The PDK used here is IHP SG13G2 with a modified .lib file: the timing, capacitance and power values were changed, while the .lef, .gds and wire RC files are unchanged. All results below are for the modified .lib, and differ from what the original PDK gives.

==> src/rtl/life_solver_rules.sv <==
// Purpose : generation solver for a Game-of-Life style arena. It streams rows through a
//           3-row window and writes each new row back in place. The birth/survive rules,
//           the torus or dead-edge boundary and an early stop on a stable pattern are
//           selected at run time.
// Latency : each generation takes 2*ARENA_HEIGHT+2 cycles. ready rises the cycle after
//           the last row write of a run.
// Backpr. : none on the memory side (combinational read, one write per WRITE cycle). The
//           controller waits on ready. abort drops the run at the next edge and gates the
//           strobe in that cycle.
// Ports   : clk/reset_n; start/abort/ready handshake; run configuration
//           (generations_count, birth_mask, survive_mask, wrap_mode, stop_on_stable);
//           arena row memory port (arena_row_select, arena_columns, arena_columns_new,
//           arena_columns_write); status (generations_done, population, stable).
module life_solver_rules #(
    parameter int ARENA_WIDTH   = 10,
    parameter int ARENA_HEIGHT  = 10,
    parameter int ROW_SEL_WIDTH = 10,
    parameter int POP_WIDTH     = 16
) (
    input  logic                     clk,
    input  logic                     reset_n,
    input  logic                     start,
    input  logic                     abort,
    output logic                     ready,
    input  logic [31:0]              generations_count,
    input  logic [8:0]               birth_mask,
    input  logic [8:0]               survive_mask,
    input  logic                     wrap_mode,
    input  logic                     stop_on_stable,
    output logic [ROW_SEL_WIDTH-1:0] arena_row_select,
    input  logic [ARENA_WIDTH-1:0]   arena_columns,
    output logic [ARENA_WIDTH-1:0]   arena_columns_new,
    output logic                     arena_columns_write,
    output logic [31:0]              generations_done,
    output logic [POP_WIDTH-1:0]     population,
    output logic                     stable
);

    typedef enum logic [2:0] {
        S_IDLE,
        S_READ_LAST,
        S_READ_ROW0,
        S_READ_NEXT,
        S_WRITE
    } state_t;

    localparam logic [ROW_SEL_WIDTH-1:0] LAST_ROW = ROW_SEL_WIDTH'(ARENA_HEIGHT - 1);

    state_t                   state_q;
    logic [ROW_SEL_WIDTH-1:0] row_q;
    logic [ROW_SEL_WIDTH-1:0] sel_q;
    logic                     wr_q;
    logic                     ready_q;
    logic [ARENA_WIDTH-1:0]   prev_q;
    logic [ARENA_WIDTH-1:0]   cur_q;
    logic [ARENA_WIDTH-1:0]   next_q;
    logic [ARENA_WIDTH-1:0]   row0_q;
    logic                     changed_q;
    logic [POP_WIDTH-1:0]     acc_q;
    logic [31:0]              remaining_q;
    logic [8:0]               birth_q;
    logic [8:0]               survive_q;
    logic                     wrap_q;
    logic                     sos_q;
    logic [31:0]              gen_done_q;
    logic [POP_WIDTH-1:0]     pop_q;
    logic                     stable_q;

    logic [ARENA_WIDTH-1:0]   rule_row_d;
    logic [POP_WIDTH-1:0]     rule_pop_d;
    logic                     changed_d;
    logic [ROW_SEL_WIDTH-1:0] row_inc_d;
    logic [ROW_SEL_WIDTH-1:0] sel_next_d;

    // Live neighbour count of one column. The vertical neighbours come from prev/next.
    // The left and right columns either wrap around or are treated as dead.
    function automatic logic [3:0] nb_count(
        input logic [ARENA_WIDTH-1:0] p,
        input logic [ARENA_WIDTH-1:0] c,
        input logic [ARENA_WIDTH-1:0] n,
        input int                     col,
        input logic                   wrap
    );
        int         lc;
        int         rc;
        logic [3:0] cnt;
        lc  = (col == 0) ? ARENA_WIDTH - 1 : col - 1;
        rc  = (col == ARENA_WIDTH - 1) ? 0 : col + 1;
        cnt = {3'b000, p[col]} + {3'b000, n[col]};
        if (wrap || col != 0) begin
            cnt = cnt + {3'b000, p[lc]} + {3'b000, c[lc]} + {3'b000, n[lc]};
        end
        if (wrap || col != ARENA_WIDTH - 1) begin
            cnt = cnt + {3'b000, p[rc]} + {3'b000, c[rc]} + {3'b000, n[rc]};
        end
        return cnt;
    endfunction

    // New value of the row held in cur_q. This is only meaningful in WRITE.
    always_comb begin
        rule_row_d = '0;
        rule_pop_d = '0;
        for (int col = 0; col < ARENA_WIDTH; col++) begin
            logic [3:0] n;
            n = nb_count(prev_q, cur_q, next_q, col, wrap_q);
            rule_row_d[col] = cur_q[col] ? survive_q[n] : birth_q[n];
            rule_pop_d      = rule_pop_d + POP_WIDTH'(rule_row_d[col]);
        end
    end

    // The change flag includes the row being written now, so the stability decision at
    // the last row sees the whole generation.
    assign changed_d = changed_q | (|(rule_row_d ^ cur_q));

    // Row select for the next READ_NEXT: one row ahead, except on the last row. There the
    // window's lower neighbour does not come from memory, so the select just stays on r.
    assign row_inc_d  = row_q + ROW_SEL_WIDTH'(1);
    assign sel_next_d = (row_inc_d == LAST_ROW) ? row_inc_d : row_inc_d + ROW_SEL_WIDTH'(1);

    always_ff @(posedge clk or negedge reset_n) begin
        if (!reset_n) begin
            state_q     <= S_IDLE;
            row_q       <= '0;
            sel_q       <= '0;
            wr_q        <= 1'b0;
            ready_q     <= 1'b1;
            prev_q      <= '0;
            cur_q       <= '0;
            next_q      <= '0;
            row0_q      <= '0;
            changed_q   <= 1'b0;
            acc_q       <= '0;
            remaining_q <= '0;
            birth_q     <= '0;
            survive_q   <= '0;
            wrap_q      <= 1'b0;
            sos_q       <= 1'b0;
            gen_done_q  <= '0;
            pop_q       <= '0;
            stable_q    <= 1'b0;
        end else if (state_q != S_IDLE && abort) begin
            // Abandon the run. The completed-generation status is kept.
            state_q  <= S_IDLE;
            ready_q  <= 1'b1;
            wr_q     <= 1'b0;
            sel_q    <= '0;
            stable_q <= 1'b0;
        end else begin
            case (state_q)
                S_IDLE: begin
                    // abort wins over start: a simultaneous abort blocks the run.
                    if (start && !abort && generations_count != 32'd0) begin
                        remaining_q <= generations_count;
                        birth_q     <= birth_mask;
                        survive_q   <= survive_mask;
                        wrap_q      <= wrap_mode;
                        sos_q       <= stop_on_stable;
                        gen_done_q  <= '0;
                        stable_q    <= 1'b0;
                        ready_q     <= 1'b0;
                        sel_q       <= LAST_ROW;
                        state_q     <= S_READ_LAST;
                    end
                end
                S_READ_LAST: begin
                    prev_q  <= wrap_q ? arena_columns : '0;
                    sel_q   <= '0;
                    state_q <= S_READ_ROW0;
                end
                S_READ_ROW0: begin
                    cur_q     <= arena_columns;
                    row0_q    <= arena_columns;
                    changed_q <= 1'b0;
                    acc_q     <= '0;
                    row_q     <= '0;
                    // Row 1 is the lower neighbour of row 0. This holds because the
                    // arena has at least 3 rows.
                    sel_q     <= ROW_SEL_WIDTH'(1);
                    state_q   <= S_READ_NEXT;
                end
                S_READ_NEXT: begin
                    if (row_q != LAST_ROW) begin
                        next_q <= arena_columns;
                    end else begin
                        // Row 0 has already been overwritten in memory, so its saved
                        // original copy is used instead.
                        next_q <= wrap_q ? row0_q : '0;
                    end
                    sel_q   <= row_q;
                    wr_q    <= 1'b1;
                    state_q <= S_WRITE;
                end
                S_WRITE: begin
                    wr_q      <= 1'b0;
                    prev_q    <= cur_q;
                    cur_q     <= next_q;
                    changed_q <= changed_d;
                    acc_q     <= acc_q + rule_pop_d;
                    if (row_q != LAST_ROW) begin
                        row_q   <= row_inc_d;
                        sel_q   <= sel_next_d;
                        state_q <= S_READ_NEXT;
                    end else begin
                        gen_done_q <= gen_done_q + 32'd1;
                        pop_q      <= acc_q + rule_pop_d;
                        if (remaining_q == 32'd1) begin
                            ready_q <= 1'b1;
                            sel_q   <= '0;
                            state_q <= S_IDLE;
                        end else if (sos_q && !changed_d) begin
                            stable_q <= 1'b1;
                            ready_q  <= 1'b1;
                            sel_q    <= '0;
                            state_q  <= S_IDLE;
                        end else begin
                            remaining_q <= remaining_q - 32'd1;
                            sel_q       <= LAST_ROW;
                            state_q     <= S_READ_LAST;
                        end
                    end
                end
                default: begin
                    state_q <= S_IDLE;
                    ready_q <= 1'b1;
                    wr_q    <= 1'b0;
                    sel_q   <= '0;
                end
            endcase
        end
    end

    assign ready               = ready_q;
    assign arena_row_select    = sel_q;
    // abort also gates the strobe in the cycle it arrives, so no write lands.
    assign arena_columns_write = wr_q & ~abort;
    assign arena_columns_new   = rule_row_d;
    assign generations_done    = gen_done_q;
    assign population          = pop_q;
    assign stable              = stable_q;

endmodule

==> config.mk <==
export PLATFORM = ihp-sg13g2
export DESIGN_NAME = life_solver_rules
export DESIGN_NICKNAME = d
export VERILOG_FILES = /design/src/rtl/life_solver_rules.sv
export SDC_FILE = /design/constraint.sdc
export NUM_CORES = 1
export LEC_CHECK = 0
export BUFFER_PORTS_ARGS = -buffer_cell sg13g2_buf_2
export CAP_MARGIN = 25
export CORE_MARGIN = 22
export CORE_UTILIZATION = 50
export DETAILED_ROUTE_END_ITERATION = 10
export GPL_ROUTABILITY_DRIVEN = 0
export GPL_TIMING_DRIVEN = 0
export LIB_FILES = /design/modified/sg13g2_stdcell_typ_1p20V_25C.lib
export PLACE_DENSITY = 0.78
export SLEW_MARGIN = 0
export SYNTH_ARGS = -nofsm -noshare
export SYNTH_HDL_FRONTEND = slang
export SYNTH_SLANG_ARGS = --single-unit
==> constraint.sdc <==
create_clock -name clk -period 5.1 [get_ports clk]
set_clock_uncertainty 0.1 [all_clocks]
set_input_delay 0.255 -clock clk [delete_from_list [all_inputs] [get_ports clk]]
set_output_delay 0.255 -clock clk [all_outputs]
set_load 0.01 [all_outputs]
==> ihp-sg13g2_excerpts/config.mk <==
# Excerpt of ihp-sg13g2/config.mk
# A value set with ?= is a default, which the design's own settings replace.
export DONT_USE_CELLS += \
sg13g2_lgcp_1 \
sg13g2_sighold \
sg13g2_slgcp_1 \
sg13g2_dfrbp_2
export IO_PLACER_V ?= Metal2
export IO_PLACER_H ?= Metal3
export CORE_MARGIN ?= 17.5
export PLACE_DENSITY ?= 0.65
export MIN_ROUTING_LAYER    ?= Metal2
export MAX_ROUTING_LAYER    ?= Metal5
==> ihp-sg13g2_excerpts/tech.lef <==
# Excerpt of ihp-sg13g2/lef/sg13g2_tech.lef
LAYER Metal1
  TYPE ROUTING ;
  DIRECTION HORIZONTAL ;
  PITCH 0.42 ;
  WIDTH 0.16 ;
END Metal1
LAYER Metal2
  TYPE ROUTING ;
  DIRECTION VERTICAL ;
  PITCH 0.48 ;
  WIDTH 0.20 ;
END Metal2
LAYER Metal3
  TYPE ROUTING ;
  DIRECTION HORIZONTAL ;
  PITCH 0.42 ;
  WIDTH 0.20 ;
END Metal3
LAYER Metal4
  TYPE ROUTING ;
  DIRECTION VERTICAL ;
  PITCH 0.48 ;
  WIDTH 0.20 ;
END Metal4
LAYER Metal5
  TYPE ROUTING ;
  DIRECTION HORIZONTAL ;
  PITCH 0.42 ;
  WIDTH 0.20 ;
END Metal5
# Excerpt of ihp-sg13g2/lef/sg13g2_stdcell.lef
SITE CoreSite
  CLASS CORE ;
  SIZE 0.48 BY 3.78 ;
END CoreSite
==> ihp-sg13g2_excerpts/setRC.tcl <==
# Excerpt of ihp-sg13g2/setRC.tcl
# Resistance in kohm and capacitance in pF, per um of wire. Final timing uses extracted values instead.
set_layer_rc -layer Metal2 -resistance 2.53519E-03 -capacitance 1.69121E-04
set_layer_rc -layer Metal3 -resistance 1.54329E-03 -capacitance 1.82832E-04
set_layer_rc -layer Metal4 -resistance 6.31424E-04 -capacitance 1.66454E-04
set_layer_rc -layer Metal5 -resistance 6.84051E-04 -capacitance 8.57431E-05
set_wire_rc -signal -resistance 2.07259E-03 -capacitance 1.73072E-04
set_wire_rc -clock -resistance 2.48603E-03 -capacitance 1.44812E-04
==> ihp-sg13g2_excerpts/modified/cells.lib <==
/* modified .lib (not the original values) */
/* An excerpt, not the whole library; the values are the modified ones that the flow read. It holds,
   for a selection of cell families, the type with the most instances after synthesis. It also
   covers part of the worst setup path after synthesis. Some of that path's arcs have their delay
   table, with only the index points near the path's slews and loads. Where several tables fit an
   arc's edges, the slowest sets its delay; tables that set no delay on this path are left out. The
   other tables are samples, cut to their first index points. Everything else is left out. */
/* /design/modified/sg13g2_stdcell_typ_1p20V_25C.lib (modified) */
library (sg13g2_stdcell_typ_1p20V_25C) {
  delay_model : table_lookup;
  capacitive_load_unit (1,pf);
  leakage_power_unit : "1pW";
  time_unit : "1ns";
  voltage_unit : "1V";
  nom_voltage : 1.2;
  power_lut_template (POWER_7x7ds1) {
    variable_1 : input_transition_time;
    variable_2 : total_output_net_capacitance;
  }
  lu_table_template (TIMING_DELAY_7x7ds1) {
    variable_1 : input_net_transition;
    variable_2 : total_output_net_capacitance;
  }
  power_lut_template (passive_POWER_7x1ds1) {
    variable_1 : input_transition_time;
  }
  cell (sg13g2_a21oi_1) {
    area : 9.072;
    cell_leakage_power : 81.2787;
    pin (Y) {
      direction : "output";
      function : "!((A1*A2)+B1)";
      timing () {
        related_pin : "A2";
        timing_sense : negative_unate;
        timing_type : combinational;
        cell_fall (TIMING_DELAY_7x7ds1) {
          index_1 ("0.0186, 0.0966");
          index_2 ("0.001, 0.0234");
          values ( \
            "0.0419773, 0.132713", \
            "0.0696242, 0.16856" \
          );
        }
      }
    }
    pin (A1) {
      direction : "input";
      capacitance : 0.00286322;
    }
    pin (A2) {
      direction : "input";
      capacitance : 0.00289702;
    }
    pin (B1) {
      direction : "input";
      capacitance : 0.00273438;
    }
  }
  cell (sg13g2_and2_1) {
    area : 9.072;
    cell_leakage_power : 123.849;
    pin (X) {
      direction : "output";
      function : "(A*B)";
    }
    pin (A) {
      direction : "input";
      capacitance : 0.00310192;
    }
    pin (B) {
      direction : "input";
      capacitance : 0.00309407;
    }
  }
  cell (sg13g2_and4_1) {
    area : 14.5152;
    pin (X) {
      direction : "output";
      function : "(A*B*C*D)";
      timing () {
        related_pin : "D";
        timing_sense : positive_unate;
        timing_type : combinational;
        cell_fall (TIMING_DELAY_7x7ds1) {
          index_1 ("0.0186, 0.0966");
          index_2 ("0.001, 0.0234, 0.039");
          values ( \
            "0.076268, 0.136623, 0.172605", \
            "0.116582, 0.177434, 0.213436" \
          );
        }
      }
    }
    pin (A) {
      direction : "input";
      capacitance : 0.00289112;
    }
    pin (B) {
      direction : "input";
      capacitance : 0.00304486;
    }
    pin (C) {
      direction : "input";
      capacitance : 0.00303925;
    }
    pin (D) {
      direction : "input";
      capacitance : 0.00304896;
    }
  }
  cell (sg13g2_buf_1) {
    area : 7.2576;
    cell_leakage_power : 84.9441;
    pin (X) {
      direction : "output";
      function : "A";
      internal_power () {
        related_pin : "A";
        rise_power (POWER_7x7ds1) {
          index_1 ("0.0186, 0.0966, 0.174");
          index_2 ("0.001, 0.0234");
          values ( \
            "0.00422867, 0.00453207", \
            "0.00402786, 0.00427654", \
            "0.00405597, 0.0042384" \
          );
        }
      }
    }
    pin (A) {
      direction : "input";
      capacitance : 0.00276134;
    }
  }
  cell (sg13g2_buf_8) {
    area : 23.5872;
    pin (X) {
      direction : "output";
      function : "A";
      timing () {
        related_pin : "A";
        timing_sense : positive_unate;
        timing_type : combinational;
        cell_rise (TIMING_DELAY_7x7ds1) {
          index_1 ("0.0186, 0.0966, 0.174");
          index_2 ("0.001, 0.1872, 0.312");
          values ( \
            "0.054753, 0.126137, 0.169126", \
            "0.0918049, 0.164341, 0.207185", \
            "0.11591, 0.190371, 0.233122" \
          );
        }
      }
    }
    pin (A) {
      direction : "input";
      capacitance : 0.0104503;
    }
  }
  cell (sg13g2_dfrbpq_1) {
    area : 48.9888;
    cell_leakage_power : 510.516;
    pin (Q) {
      direction : "output";
      function : "IQ";
      timing () {
        related_pin : "CLK";
        timing_sense : non_unate;
        timing_type : rising_edge;
        cell_rise (TIMING_DELAY_7x7ds1) {
          index_1 ("0.0186, 0.0966, 0.174");
          index_2 ("0.001, 0.0234");
          values ( \
            "0.14537, 0.206047", \
            "0.180311, 0.241523", \
            "0.204183, 0.265283" \
          );
        }
      }
    }
    pin (CLK) {
      direction : "input";
      capacitance : 0.00265889;
      internal_power () {
        rise_power (passive_POWER_7x1ds1) {
          index_1 ("0.0186, 0.0966, 0.174");
          values ( \
            "0.00618621, 0.00596988, 0.00598466" \
          );
        }
      }
    }
    pin (D) {
      direction : "input";
      capacitance : 0.00136284;
    }
    pin (RESET_B) {
      direction : "input";
      capacitance : 0.00488319;
    }
    ff (IQ,IQN) {
      clear : "RESET_B'";
      clocked_on : "CLK";
      next_state : "D";
    }
  }
  cell (sg13g2_inv_1) {
    area : 5.4432;
    cell_leakage_power : 54.8128;
    pin (Y) {
      direction : "output";
      function : "!(A)";
      timing () {
        related_pin : "A";
        timing_sense : negative_unate;
        timing_type : combinational;
        cell_rise (TIMING_DELAY_7x7ds1) {
          index_1 ("0.0186, 0.0966");
          index_2 ("0.001, 0.0234");
          values ( \
            "0.0271454, 0.112064", \
            "0.0525801, 0.16814" \
          );
        }
      }
    }
    pin (A) {
      direction : "input";
      capacitance : 0.00301082;
    }
  }
  cell (sg13g2_mux2_1) {
    area : 18.144;
    cell_leakage_power : 246.339;
    pin (X) {
      direction : "output";
      function : "(!S*A0)+(S*A1)";
      timing () {
        related_pin : "S";
        timing_sense : negative_unate;
        timing_type : combinational;
        when : "(A0 * !A1)";
        cell_rise (TIMING_DELAY_7x7ds1) {
          index_1 ("0.0186, 0.0966");
          index_2 ("0.001, 0.0234");
          values ( \
            "0.108628, 0.173716", \
            "0.139931, 0.205116" \
          );
        }
      }
    }
    pin (A0) {
      direction : "input";
      capacitance : 0.00236347;
    }
    pin (A1) {
      direction : "input";
      capacitance : 0.00245192;
    }
    pin (S) {
      direction : "input";
      capacitance : 0.00429276;
    }
  }
  cell (sg13g2_nand2_1) {
    area : 7.2576;
    cell_leakage_power : 56.0595;
    pin (Y) {
      direction : "output";
      function : "!(A*B)";
    }
    pin (A) {
      direction : "input";
      capacitance : 0.00291479;
    }
    pin (B) {
      direction : "input";
      capacitance : 0.0030079;
    }
  }
  cell (sg13g2_nand4_1) {
    area : 10.8864;
    pin (Y) {
      direction : "output";
      function : "!(A*B*C*D)";
      timing () {
        related_pin : "D";
        timing_sense : negative_unate;
        timing_type : combinational;
        cell_fall (TIMING_DELAY_7x7ds1) {
          index_1 ("0.0186, 0.0966");
          index_2 ("0.001, 0.0234, 0.039");
          values ( \
            "0.0821267, 0.258281, 0.379605", \
            "0.107706, 0.287085, 0.408766" \
          );
        }
      }
    }
    pin (A) {
      direction : "input";
      capacitance : 0.00289974;
    }
    pin (B) {
      direction : "input";
      capacitance : 0.00304044;
    }
    pin (C) {
      direction : "input";
      capacitance : 0.00305936;
    }
    pin (D) {
      direction : "input";
      capacitance : 0.00302933;
    }
  }
  cell (sg13g2_nor2_1) {
    area : 7.2576;
    cell_leakage_power : 65.5096;
    pin (Y) {
      direction : "output";
      function : "!(A+B)";
    }
    pin (A) {
      direction : "input";
      capacitance : 0.00270621;
    }
    pin (B) {
      direction : "input";
      capacitance : 0.00259796;
    }
  }
  cell (sg13g2_nor4_2) {
    area : 21.7728;
    pin (Y) {
      direction : "output";
      function : "!(A+B+C+D)";
      timing () {
        related_pin : "A";
        timing_sense : negative_unate;
        timing_type : combinational;
        cell_rise (TIMING_DELAY_7x7ds1) {
          index_1 ("0.0186, 0.0966, 0.174");
          index_2 ("0.001, 0.0468, 0.078");
          values ( \
            "0.149013, 0.517393, 0.764462", \
            "0.183124, 0.552241, 0.800197", \
            "0.205441, 0.578416, 0.826654" \
          );
        }
      }
    }
    pin (A) {
      direction : "input";
      capacitance : 0.0051254;
    }
    pin (B) {
      direction : "input";
      capacitance : 0.00508827;
    }
    pin (C) {
      direction : "input";
      capacitance : 0.00504813;
    }
    pin (D) {
      direction : "input";
      capacitance : 0.00492523;
    }
  }
  cell (sg13g2_o21ai_1) {
    area : 9.072;
    cell_leakage_power : 105.111;
    pin (Y) {
      direction : "output";
      function : "!((A1+A2)*B1)";
      timing () {
        related_pin : "B1";
        timing_sense : negative_unate;
        timing_type : combinational;
        when : "(!A1 * A2)";
        cell_rise (TIMING_DELAY_7x7ds1) {
          index_1 ("0.0186, 0.0966");
          index_2 ("0.001, 0.0234");
          values ( \
            "0.0275219, 0.109056", \
            "0.0524916, 0.154619" \
          );
        }
      }
      internal_power () {
        related_pin : "B1";
        rise_power (POWER_7x7ds1) {
          index_1 ("0.0186, 0.0966, 0.174");
          index_2 ("0.001, 0.0234");
          values ( \
            "0.00139817, 0.00182217", \
            "0.00127155, 0.00162731", \
            "0.00139397, 0.00150788" \
          );
        }
      }
    }
    pin (A1) {
      direction : "input";
      capacitance : 0.00323669;
    }
    pin (A2) {
      direction : "input";
      capacitance : 0.00320698;
    }
    pin (B1) {
      direction : "input";
      capacitance : 0.00308124;
    }
  }
  cell (sg13g2_or2_1) {
    area : 9.072;
    cell_leakage_power : 88.4691;
    pin (X) {
      direction : "output";
      function : "(A+B)";
      timing () {
        related_pin : "B";
        timing_sense : positive_unate;
        timing_type : combinational;
        cell_rise (TIMING_DELAY_7x7ds1) {
          index_1 ("0.174, 0.3294");
          index_2 ("0.001, 0.0234, 0.039");
          values ( \
            "0.13043, 0.211699, 0.264104", \
            "0.166281, 0.251749, 0.303895" \
          );
        }
      }
    }
    pin (A) {
      direction : "input";
      capacitance : 0.00199969;
    }
    pin (B) {
      direction : "input";
      capacitance : 0.00186067;
    }
  }
  cell (sg13g2_xnor2_1) {
    area : 14.5152;
    cell_leakage_power : 175.29;
    pin (Y) {
      direction : "output";
      function : "!(A^B)";
      timing () {
        related_pin : "A";
        timing_sense : non_unate;
        timing_type : combinational;
        cell_rise (TIMING_DELAY_7x7ds1) {
          index_1 ("0.0186, 0.0966");
          index_2 ("0.0234, 0.039");
          values ( \
            "0.192007, 0.284637", \
            "0.22514, 0.318145" \
          );
        }
      }
    }
    pin (A) {
      direction : "input";
      capacitance : 0.00680237;
    }
    pin (B) {
      direction : "input";
      capacitance : 0.00615686;
    }
  }
}
(results with the modified .lib)
Word level (Yosys, flattened, before mapping)
Cells that the tools add are included.
W data, S select, Z words.
{"block": "totals", "ff_bits": 183, "inputBits": 66, "output_inout_bits": 71}
{"block": "classes", "add_sub_neg": 84, "n_lt_le_gt_ge": 10, "n_eq_ne": 19, "mux": 94, "n_bitwise": 6, "reduce_logical": 27}
{"op": "$mux W32", "count": 6}
{"op": "$add A4 B1 Y4", "count": 40}
{"op": "$pmux W32 S2", "count": 2}
{"op": "$bmux W1 S4", "count": 20}
{"op": "$mux W10", "count": 8}
{"op": "$pmux W10 S2", "count": 3}
{"op": "$lt A4 B5 Y1 const B", "count": 10}
{"op": "$add A3 B1 Y4", "count": 11}
{"op": "$mux W1", "count": 41}
{"op": "$pmux W10 S4", "count": 1}
{"op": "$add A2 B1 Y3", "count": 11}
{"op": "$add A32 B1 Y32 const B", "count": 1}
{"op": "$eq A32 B1 Y1 const B", "count": 1}
{"op": "$pmux W16 S2", "count": 1}
{"op": "$reduce_bool A32 Y1", "count": 1}
{"op": "$sub A32 B1 Y32 const B", "count": 1}
{"op": "$add A1 B1 Y2", "count": 11}
{"op": "$add A10 B1 Y10 const B", "count": 2}
{"op": "$add A16 B10 Y16", "count": 1}
{"op": "$mux W4", "count": 4}
{"op": "$pmux W3 S5", "count": 1}
{"op": "$ne A3 B3 Y1 const B", "count": 4}
{"op": "$add A9 B1 Y10", "count": 1}
{"op": "$eq A10 B4 Y1 const B", "count": 1}
{"op": "other kinds (32)", "count": 57}

Longest topological paths before layout
{"block": "depth", "word_depth": 22, "mapped_depth": 30, "mapped_depth_nobuf": 20}

Worst setup path after synthesis
Ideal clock, no wire load.
{"block": "synth_path", "kind": "flip-flop to flip-flop", "start": "reg prev_q[9]", "end": "reg acc_q[6]", "setup_time_ns": 0.119, "arrival_ns": 3.923, "setup_slack_ns": 0.957, "stages_incl_launch_ff": 31, "synth_period_minus_slack_ns": 4.143, "path_cell_list": "dfrbpq_1 buf_8 xnor2_1 mux2_1 buf_1 mux2_1 buf_1 a21oi_1 a221oi_1 buf_1 xnor2_1 mux4_1 a221oi_1 nor2b_1 buf_1 inv_1 nor2_1 o21ai_1 buf_2 and4_1 nor4_2 or2_1 buf_1 a21oi_2 a221oi_1 buf_4 and2_2 buf_8 buf_8 nand4_1 o21ai_1"}
{"block": "synth_between", "elab_chain_len": 21, "elab_cells_between_ends": 44, "classes_between": "26 x add/sub; 18 x mux"}
{"item": "start: declaration", "line_no": "54", "text": "logic [ARENA_WIDTH-1:0] prev_q;"}
{"item": "start signal: assignment", "line_no": "166", "text": "prev_q <= wrap_q ? arena_columns : '0;"}
{"item": "start signal: assignment", "line_no": "195", "text": "prev_q <= cur_q;"}
{"item": "$add A2 B1 Y3 *", "line_no": "91", "text": "cnt = cnt + {3'b000, p[lc]} + {3'b000, c[lc]} + {3'b000, n[lc]};"}
{"item": "$add A3 B1 Y4 *", "line_no": "91"}
{"item": "$add A4 B1 Y4 *", "line_no": "91"}
{"item": "$mux W4 *", "line_no": "90", "text": "if (wrap || col != 0) begin"}
{"item": "$add A4 B1 Y4 * (3 in series)", "line_no": "94", "text": "cnt = cnt + {3'b000, p[rc]} + {3'b000, c[rc]} + {3'b000, n[rc]};"}
{"item": "$bmux W1 S4", "line_no": "106", "text": "rule_row_d[col] = cur_q[col] ? survive_q[n] : birth_q[n];"}
{"item": "$mux W1 (implied by the code)", "line_no": "106"}
{"item": "$mux W1 *", "line_no": "106"}
{"item": "named net arena_columns_new[0]", "line_no": "32", "text": "output logic [ARENA_WIDTH-1:0] arena_columns_new,"}
{"item": "[... 3 more ...]"}
{"item": "$add A4 B1 Y5 *", "line_no": "107", "text": "rule_pop_d = rule_pop_d + POP_WIDTH'(rule_row_d[col]);"}
{"item": "$add A5 B1 Y6 *", "line_no": "107"}
{"item": "$add A6 B1 Y7 *", "line_no": "107"}
{"item": "$add A7 B1 Y8 *", "line_no": "107"}
{"item": "$add A8 B1 Y9 *", "line_no": "107"}
{"item": "$add A9 B1 Y10 *", "line_no": "107"}
{"item": "$add A16 B10 Y16 *", "line_no": "198", "text": "acc_q <= acc_q + rule_pop_d;"}
{"item": "$pmux W16 S2 *", "line_no": "149", "text": "case (state_q)"}
{"item": "end signal: assignment", "line_no": "198"}
{"item": "end: declaration", "line_no": "59", "text": "logic [POP_WIDTH-1:0] acc_q;"}
The timed path passes the listed nets; every way through them passes the cells marked *. The select of a mux whose other input is x is not followed.
A chain may end at the register's enable or synchronous reset.

Final worst setup path
{"block": "layout_path", "start": "reg prev_q[9]", "end": "reg pop_q[15], in the netlist population[15]"}
{"block": "layout_between", "elab_chain_len": 20, "elab_cells_between_ends": 43, "classes_between": "26 x add/sub; 17 x mux"}
{"item": "$add A2 B1 Y3", "line_no": "91"}
{"item": "$add A3 B1 Y4", "line_no": "91"}
{"item": "$add A4 B1 Y4", "line_no": "91"}
{"item": "$mux W4", "line_no": "90"}
{"item": "$add A4 B1 Y4 (3 in series)", "line_no": "94"}
{"item": "$bmux W1 S4", "line_no": "106"}
{"item": "$mux W1 (implied by the code)", "line_no": "106"}
{"item": "$mux W1", "line_no": "106"}
{"item": "[... 2 more ...]"}
{"item": "$add A3 B1 Y4", "line_no": "107"}
{"item": "$add A4 B1 Y5", "line_no": "107"}
{"item": "$add A5 B1 Y6", "line_no": "107"}
{"item": "$add A6 B1 Y7", "line_no": "107"}
{"item": "$add A7 B1 Y8", "line_no": "107"}
{"item": "$add A8 B1 Y9", "line_no": "107"}
{"item": "$add A9 B1 Y10 *", "line_no": "107"}
{"item": "$add A16 B10 Y16 *", "line_no": "205", "text": "pop_q <= acc_q + rule_pop_d;"}
{"item": "end signal: assignment", "line_no": "205"}
{"item": "end: declaration", "line_no": "66", "text": "logic [POP_WIDTH-1:0] pop_q;"}
Mark *: on every way between the ends. The rest lies on a longest branch, timed or not. The select of a mux whose other input is x is not followed.

Use of the excerpt's cells after synthesis
{"lib_cell": "o21ai_1", "count": 292, "total_area_um2": 2649.0}
{"lib_cell": "buf_1", "count": 279, "total_area_um2": 2024.9}
{"lib_cell": "nand2_1", "count": 242, "total_area_um2": 1756.3}
{"lib_cell": "nor2_1", "count": 226, "total_area_um2": 1640.2}
{"lib_cell": "dfrbpq_1", "count": 183, "total_area_um2": 8965.0}
{"lib_cell": "a21oi_1", "count": 170, "total_area_um2": 1542.2}
{"lib_cell": "and2_1", "count": 105, "total_area_um2": 952.6}
{"lib_cell": "xnor2_1", "count": 93, "total_area_um2": 1349.9}
{"lib_cell": "inv_1", "count": 85, "total_area_um2": 462.7}
{"lib_cell": "mux2_1", "count": 68, "total_area_um2": 1233.8}
{"lib_cell": "nand4_1", "count": 53, "total_area_um2": 577.0}
{"lib_cell": "and4_1", "count": 30, "total_area_um2": 435.5}
{"lib_cell": "or2_1", "count": 18, "total_area_um2": 163.3}
{"lib_cell": "buf_8", "count": 5, "total_area_um2": 117.9}
{"lib_cell": "nor4_2", "count": 5, "total_area_um2": 108.9}
{"lib_cell": "other types (19)", "count": 649, "total_area_um2": 7609.4}
{"lib_cell": "all cells", "count": 2503, "total_area_um2": 31588.5}

Worst setup path after synthesis, arc by arc
Ideal clock, no wire load.
{"block": "synth_path_start", "kind": "flip-flop to flip-flop", "launch_clock_arrival_ns": 0.0000}
{"lib_cell": "dfrbpq_1", "arc": "CLK -> Q", "edge_in_out": "rise -> rise", "in_slew_ns": 0.0000, "fanout": 1, "load_pF": 0.0106, "cell_delay_ns": 0.1630, "out_arrival_ns": 0.1630}
{"lib_cell": "buf_8", "arc": "A -> X", "edge_in_out": "rise -> rise", "in_slew_ns": 0.0503, "fanout": 10, "load_pF": 0.0321, "cell_delay_ns": 0.0818, "out_arrival_ns": 0.2449}
{"lib_cell": "xnor2_1", "arc": "A -> Y", "edge_in_out": "rise -> rise", "in_slew_ns": 0.0301, "fanout": 5, "load_pF": 0.0235, "cell_delay_ns": 0.1978, "out_arrival_ns": 0.4426}
{"lib_cell": "mux2_1", "arc": "S -> X", "edge_in_out": "rise -> fall", "in_slew_ns": 0.2284, "fanout": 1, "load_pF": 0.0027, "cell_delay_ns": 0.1965, "out_arrival_ns": 0.6391}
{"lib_cell": "buf_1", "arc": "A -> X", "edge_in_out": "fall -> fall", "in_slew_ns": 0.0324, "fanout": 3, "load_pF": 0.0146, "cell_delay_ns": 0.0904, "out_arrival_ns": 0.7295}
{"lib_cell": "mux2_1", "arc": "S -> X", "edge_in_out": "fall -> rise", "in_slew_ns": 0.0534, "fanout": 1, "load_pF": 0.0028, "cell_delay_ns": 0.1278, "out_arrival_ns": 0.8573}
{"lib_cell": "buf_1", "arc": "A -> X", "edge_in_out": "rise -> rise", "in_slew_ns": 0.0304, "fanout": 4, "load_pF": 0.0130, "cell_delay_ns": 0.0883, "out_arrival_ns": 0.9456}
{"lib_cell": "a21oi_1", "arc": "A2 -> Y", "edge_in_out": "rise -> fall", "in_slew_ns": 0.0616, "fanout": 1, "load_pF": 0.0028, "cell_delay_ns": 0.0649, "out_arrival_ns": 1.0105}
{"lib_cell": "a221oi_1", "arc": "A2 -> Y", "edge_in_out": "fall -> rise", "in_slew_ns": 0.0454, "fanout": 1, "load_pF": 0.0028, "cell_delay_ns": 0.1393, "out_arrival_ns": 1.1498}
{"lib_cell": "buf_1", "arc": "A -> X", "edge_in_out": "rise -> rise", "in_slew_ns": 0.1017, "fanout": 4, "load_pF": 0.0152, "cell_delay_ns": 0.1239, "out_arrival_ns": 1.2737}
{"lib_cell": "xnor2_1", "arc": "B -> Y", "edge_in_out": "rise -> rise", "in_slew_ns": 0.0713, "fanout": 3, "load_pF": 0.0251, "cell_delay_ns": 0.2206, "out_arrival_ns": 1.4943}
{"lib_cell": "mux4_1", "arc": "S0 -> X", "edge_in_out": "rise -> fall", "in_slew_ns": 0.2460, "fanout": 2, "load_pF": 0.0057, "cell_delay_ns": 0.2762, "out_arrival_ns": 1.7705}
{"lib_cell": "[... 7 more ...]"}
{"lib_cell": "and4_1", "arc": "D -> X", "edge_in_out": "fall -> fall", "in_slew_ns": 0.0439, "fanout": 1, "load_pF": 0.0052, "cell_delay_ns": 0.1007, "out_arrival_ns": 2.6506}
{"lib_cell": "nor4_2", "arc": "A -> Y", "edge_in_out": "fall -> rise", "in_slew_ns": 0.0313, "fanout": 3, "load_pF": 0.0112, "cell_delay_ns": 0.2370, "out_arrival_ns": 2.8876}
{"lib_cell": "or2_1", "arc": "B -> X", "edge_in_out": "rise -> rise", "in_slew_ns": 0.2118, "fanout": 1, "load_pF": 0.0028, "cell_delay_ns": 0.1457, "out_arrival_ns": 3.0334}
{"lib_cell": "buf_1", "arc": "A -> X", "edge_in_out": "rise -> rise", "in_slew_ns": 0.0361, "fanout": 2, "load_pF": 0.0090, "cell_delay_ns": 0.0790, "out_arrival_ns": 3.1124}
{"lib_cell": "a21oi_2", "arc": "A2 -> Y", "edge_in_out": "rise -> fall", "in_slew_ns": 0.0461, "fanout": 4, "load_pF": 0.0141, "cell_delay_ns": 0.0762, "out_arrival_ns": 3.1885}
{"lib_cell": "a221oi_1", "arc": "A2 -> Y", "edge_in_out": "fall -> rise", "in_slew_ns": 0.0945, "fanout": 1, "load_pF": 0.0047, "cell_delay_ns": 0.1741, "out_arrival_ns": 3.3626}
{"lib_cell": "buf_4", "arc": "A -> X", "edge_in_out": "rise -> rise", "in_slew_ns": 0.1241, "fanout": 10, "load_pF": 0.0321, "cell_delay_ns": 0.1461, "out_arrival_ns": 3.5087}
{"lib_cell": "and2_2", "arc": "B -> X", "edge_in_out": "rise -> rise", "in_slew_ns": 0.0513, "fanout": 1, "load_pF": 0.0106, "cell_delay_ns": 0.1181, "out_arrival_ns": 3.6268}
{"lib_cell": "buf_8", "arc": "A -> X", "edge_in_out": "rise -> rise", "in_slew_ns": 0.0450, "fanout": 5, "load_pF": 0.0245, "cell_delay_ns": 0.0764, "out_arrival_ns": 3.7031}
{"lib_cell": "buf_8", "arc": "A -> X", "edge_in_out": "rise -> rise", "in_slew_ns": 0.0264, "fanout": 10, "load_pF": 0.0294, "cell_delay_ns": 0.0693, "out_arrival_ns": 3.7725}
{"lib_cell": "nand4_1", "arc": "D -> Y", "edge_in_out": "rise -> fall", "in_slew_ns": 0.0278, "fanout": 1, "load_pF": 0.0030, "cell_delay_ns": 0.1009, "out_arrival_ns": 3.8734}
{"lib_cell": "o21ai_1", "arc": "B1 -> Y", "edge_in_out": "fall -> rise", "in_slew_ns": 0.0834, "fanout": 1, "load_pF": 0.0014, "cell_delay_ns": 0.0498, "out_arrival_ns": 3.9232}
{"block": "synth_capture", "arrival_ns": 3.9232, "required_ns": 4.8807, "setup_slack_ns": 0.9575}

(results with the modified .lib)
==> reports/summary.md <==
Measured in cells, the most critical reg-to-reg path has a length of 32. Using the TritonRoute via totals, the vias-per-cell ratio works out to 7.14. The later pin in the worst-skew pair is clocked with a latency of 0.41 ns. The run gives 2070 as the starting DRC count in detailed routing. When the netlist entered floorplanning its net count stood at 2569. The worst setup path is captured at a register.

The final reports fail on max-fanout violations. Leading area contributor after synthesis: sg13g2_dfrbpq_1. The worst setup path is launched from a register. The clock passes through at most 3 buffers.

The first global-routing pass estimated 142000 um of wire. Grouping stages by cell kind, the critical path spends the most delay in buffers and inverters. The share of layout cells above drive strength 1 was 9.34%.

The run gives 1 as the number of max-fanout violations in the final report. TritonCTS built the clock tree. The number of remaining DRC errors was 0.

In the synthesized netlist, the cells that appear most often are 292 x sg13g2_o21ai_1, 279 x sg13g2_buf_1, 242 x sg13g2_nand2_1. The tools report the warning count from the yosys run as 1. Global router's overall resource usage: 13.7%. Of the available clock period, the critical path in the final layout requires 95.8%. Share of the yosys chip area belonging to registers: 28.4%. The number of cells traversed by the worst hold path came out at 4. The H-tree depth reported by CTS came out at 5.

The number of antenna violations at the first check in global routing was 0. The run gives 0 as the number of slew-limit violations in the final report. The run gives 31600 um2 as the total standard cell area after synthesis. For this design, the sink count on the clock tree is 183. Entering global routing, the biggest net connects 17 pins. Measured along the y axis, the die boundary spans 295 um.

Hold path endpoint: remaining_q[6]$_DFFE_PN0P_. Ranked by total cell area, the synthesized netlist is headed by sg13g2_dfrbpq_1 28%, sg13g2_o21ai_1 8.4%, sg13g2_buf_1 6.4%. Synthesis instantiated 34 different standard cells from the library. The worst min-delay path category was input port to register. The cell count after synthesis is 2503, and the number of buffers created by CTS is 49. Measured along the x axis, the die boundary spans 295 um.

The final critical-path required period was 4.89 ns. After the last flow step, the layout net total stands at 3035. Static timing analysis puts the maximum clock frequency at 205 MHz. The number of buffer and inverter instances along the worst setup path is 13. Cell with the most instances after synthesis: sg13g2_o21ai_1. The logs give 66 for the total number of placement rows and 11900 um for the Metal4 routed wirelength.

Of all nets on the critical path, the largest fanout is 8. The run gives 0 as the number of hold violations in the final report. Detailed placement ended at an HPWL of 74900 um.

The run finished, with violations left. The critical path's slowest cell is sg13g2_xnor2_1. At the pin with the least slew margin, the transition time is 0.464 ns. The proportion of netlist area held by the largest area contributor was 28.4%; the Metal2 layer wirelength in the final routing was 42100 um.

The startpoint identified for the worst register-to-register timing path is prev_q[9]$_DFFE_PN0P_. The number of ports placed on the die boundary came out at 137. The worst setup path is of the register to register kind. Buffers placed on the I/O ports in this run total 135. The setup-violating endpoint count in the final report is 0, and the area inside the core boundary is 62600 um2. The per-instance average area after synthesis was 12.6 um2; the average wire length per cell after detail routing was 32.0 um. For this run the aggregate overflow at the end of global routing stands at 0.

For the count of maximum capacitance violations, the log shows 0. Before antenna repair, the detailed router went through 5 iterations. The count of state elements after synthesis is 183. After the flow finishes, the layout carries non-filler instances totaling 2976.

Once the floorplan was initialized, standard cells occupied 50.4% of the core. In this design, the stage delay of the slowest critical-path cell is 0.40 ns. The data arrival at the endpoint of the critical path is 5.07 ns. Including well taps, the total number of placed cells is 2820.

The worst pin sits at a relative slew slack of 81.5%. At the worst endpoint, the required time is 5.28 ns. Compared with the post-synthesis result, the final layout area differs by 17.6%. Top flip-flop cell by instance count after synthesis: sg13g2_dfrbpq_1. The tools report the reg-to-reg endpoint as population[15]$_DFFE_PN0P_.

After clock tree synthesis, the clock-pin slew on the worst setup and hold paths is 0.03 ns. Library cell used as clock root buffer: sg13g2_buf_8. The floorplan step defined a die boundary enclosing 87200 um2. The number of global-route vias before repair was 19700. For the wire length reported by the detailed router, the log shows 95200 um.

0 antenna diodes ended up in the layout. The tools report the register-to-register setup slack as 0.21 ns. The most critical setup path has its startpoint at prev_q[9]$_DFFE_PN0P_. Wire segments on Metal3 add up to 40400 um in the final route. Detailed routing inserted a total of 21200 vias. The number of well-tap cells placed came out at 0. The count of nets left with antenna violations once routing finished came out at 0.

The worst hold path begins at generations_count[6].
==> area by class of cell <==
class | count | area [um2]
Buffer | 312 | 2460
Clock buffer | 58 | 1570
Fill cell | 3442 | 25500
Inverter | 85 | 477
Multi-Input combinational cell | 1922 | 19800
Sequential cell | 183 | 8960
Timing Repair Buffer | 416 | 3870
==> metrics by stage <==
| step | utilization, % | cell area, um2 | setup TNS, ns | hold slack, ns | setup WS (ns) |
|---|---|---|---|---|---|
| after global routing | 59.3 | 37100 | -0.0411 | 0.0248 | -0.0257 |
| after CTS | 58.7 | 36800 | 0 | 0.00231 | 0.00189 |
| after global placement | 52.4 | 32800 | 0 | 0.162 | 0.381 |
| after floorplan | - | 31600 | 0 | 0.153 | 0.957 |
| final | 59.3 | 37100 | 0 | 0.0474 | 0.212 |
| after detailed placement | 54.5 | 34100 | -1.88 | 0.166 | -0.290 |
==> kinds of logic (layout without fill, tap and decap cells) <==
| logic type | after synthesis | after routing | share of synthesized area, % |
|---|---|---|---|
| AND/OR/NAND/NOR | 1071 | 1071 | 30.3 |
| multiplexers | 82 | 82 | 5.59 |
| buffers and inverters | 398 | 871 | 9.25 |
| AO/OA/AOI/OAI | 639 | 639 | 20.5 |
| flip-flops | 183 | 183 | 28.4 |
| XOR/XNOR | 130 | 130 | 5.97 |
==> registers in the layout, summed over array words and instances, names as in the netlist, 16 cells and up <==
register and count:
generations_done 32, remaining_q 32, acc_q 16, population 16
==> worst reg2reg max path, delay by kind of cell (launching register included) <==
kind / cells / stage delay [ns]
buf+inv: 13 / 1.40
simple gates: 9 / 1.16
mux: 1 / 0.23
compound gates: 5 / 0.77
xor+xnor: 4 / 0.94
flops: 1 / 0.18
==> how the worst max path moves through the flow <==
stage,end,slack [ns],cells after the start
after floorplan,acc_q[6]$_DFFE_PN0P_,0.96,30
after global placement,acc_q[8]$_DFFE_PN0P_,0.38,27
after detailed placement,population[15]$_DFFE_PN0P_,-0.29,32
after CTS,population[15]$_DFFE_PN0P_,0.002,32
after global routing,acc_q[6]$_DFFE_PN0P_,-0.03,31
final,population[15]$_DFFE_PN0P_,0.21,32
==> cells in the final DEF, fill, tap and decap left out, types with 18 or more instances in the layout <==
cell type and instances:
sg13g2_buf_1 478, sg13g2_o21ai_1 292, sg13g2_nand2_1 242, sg13g2_nor2_1 222, sg13g2_dfrbpq_1 183, sg13g2_buf_2 182
sg13g2_a21oi_1 169, sg13g2_nand3_1 114, sg13g2_and2_1 105, sg13g2_xnor2_1 93, sg13g2_nor3_1 89, sg13g2_inv_1 77
sg13g2_mux2_1 68, sg13g2_a221oi_1 67, sg13g2_dlygate4sd3_1 60, sg13g2_a21o_1 56, sg13g2_a22oi_1 53, sg13g2_nand4_1 53
sg13g2_nor4_1 44, sg13g2_buf_8 38, sg13g2_xor2_1 37, sg13g2_nand2b_1 32, sg13g2_and4_1 30, sg13g2_and3_1 29
sg13g2_nor2b_1 25, sg13g2_nand3b_1 21, sg13g2_or2_1 18
==> timing repair <==
| action | in CTS | in global routing |
|---|---|---|
| hold buffers | 60 | 0 |
| hold endpoints to repair | 68 | 0 |
| setup buffers | 10 | 29 |
| pin swaps | 7 | 25 |
| gates resized for setup | 1 | 40 |
| setup endpoints to repair | 14 | 22 |
==> routing by layer <==
| layer | up-vias | share of wire (%) | track usage [%] |
|---|---|---|---|
| Metal5 | - | 0.93 | 0.222 |
| Metal2 | 9747 | 44 | 32.6 |
| Metal4 | 85 | 12 | 2.56 |
| Metal1 | 9855 | - | - |
| Metal3 | 1548 | 42 | 20.9 |
Power is left out: the tool's default activity adds up to more than one toggle a clock period on the data nets, which glitch-free logic cannot reach.
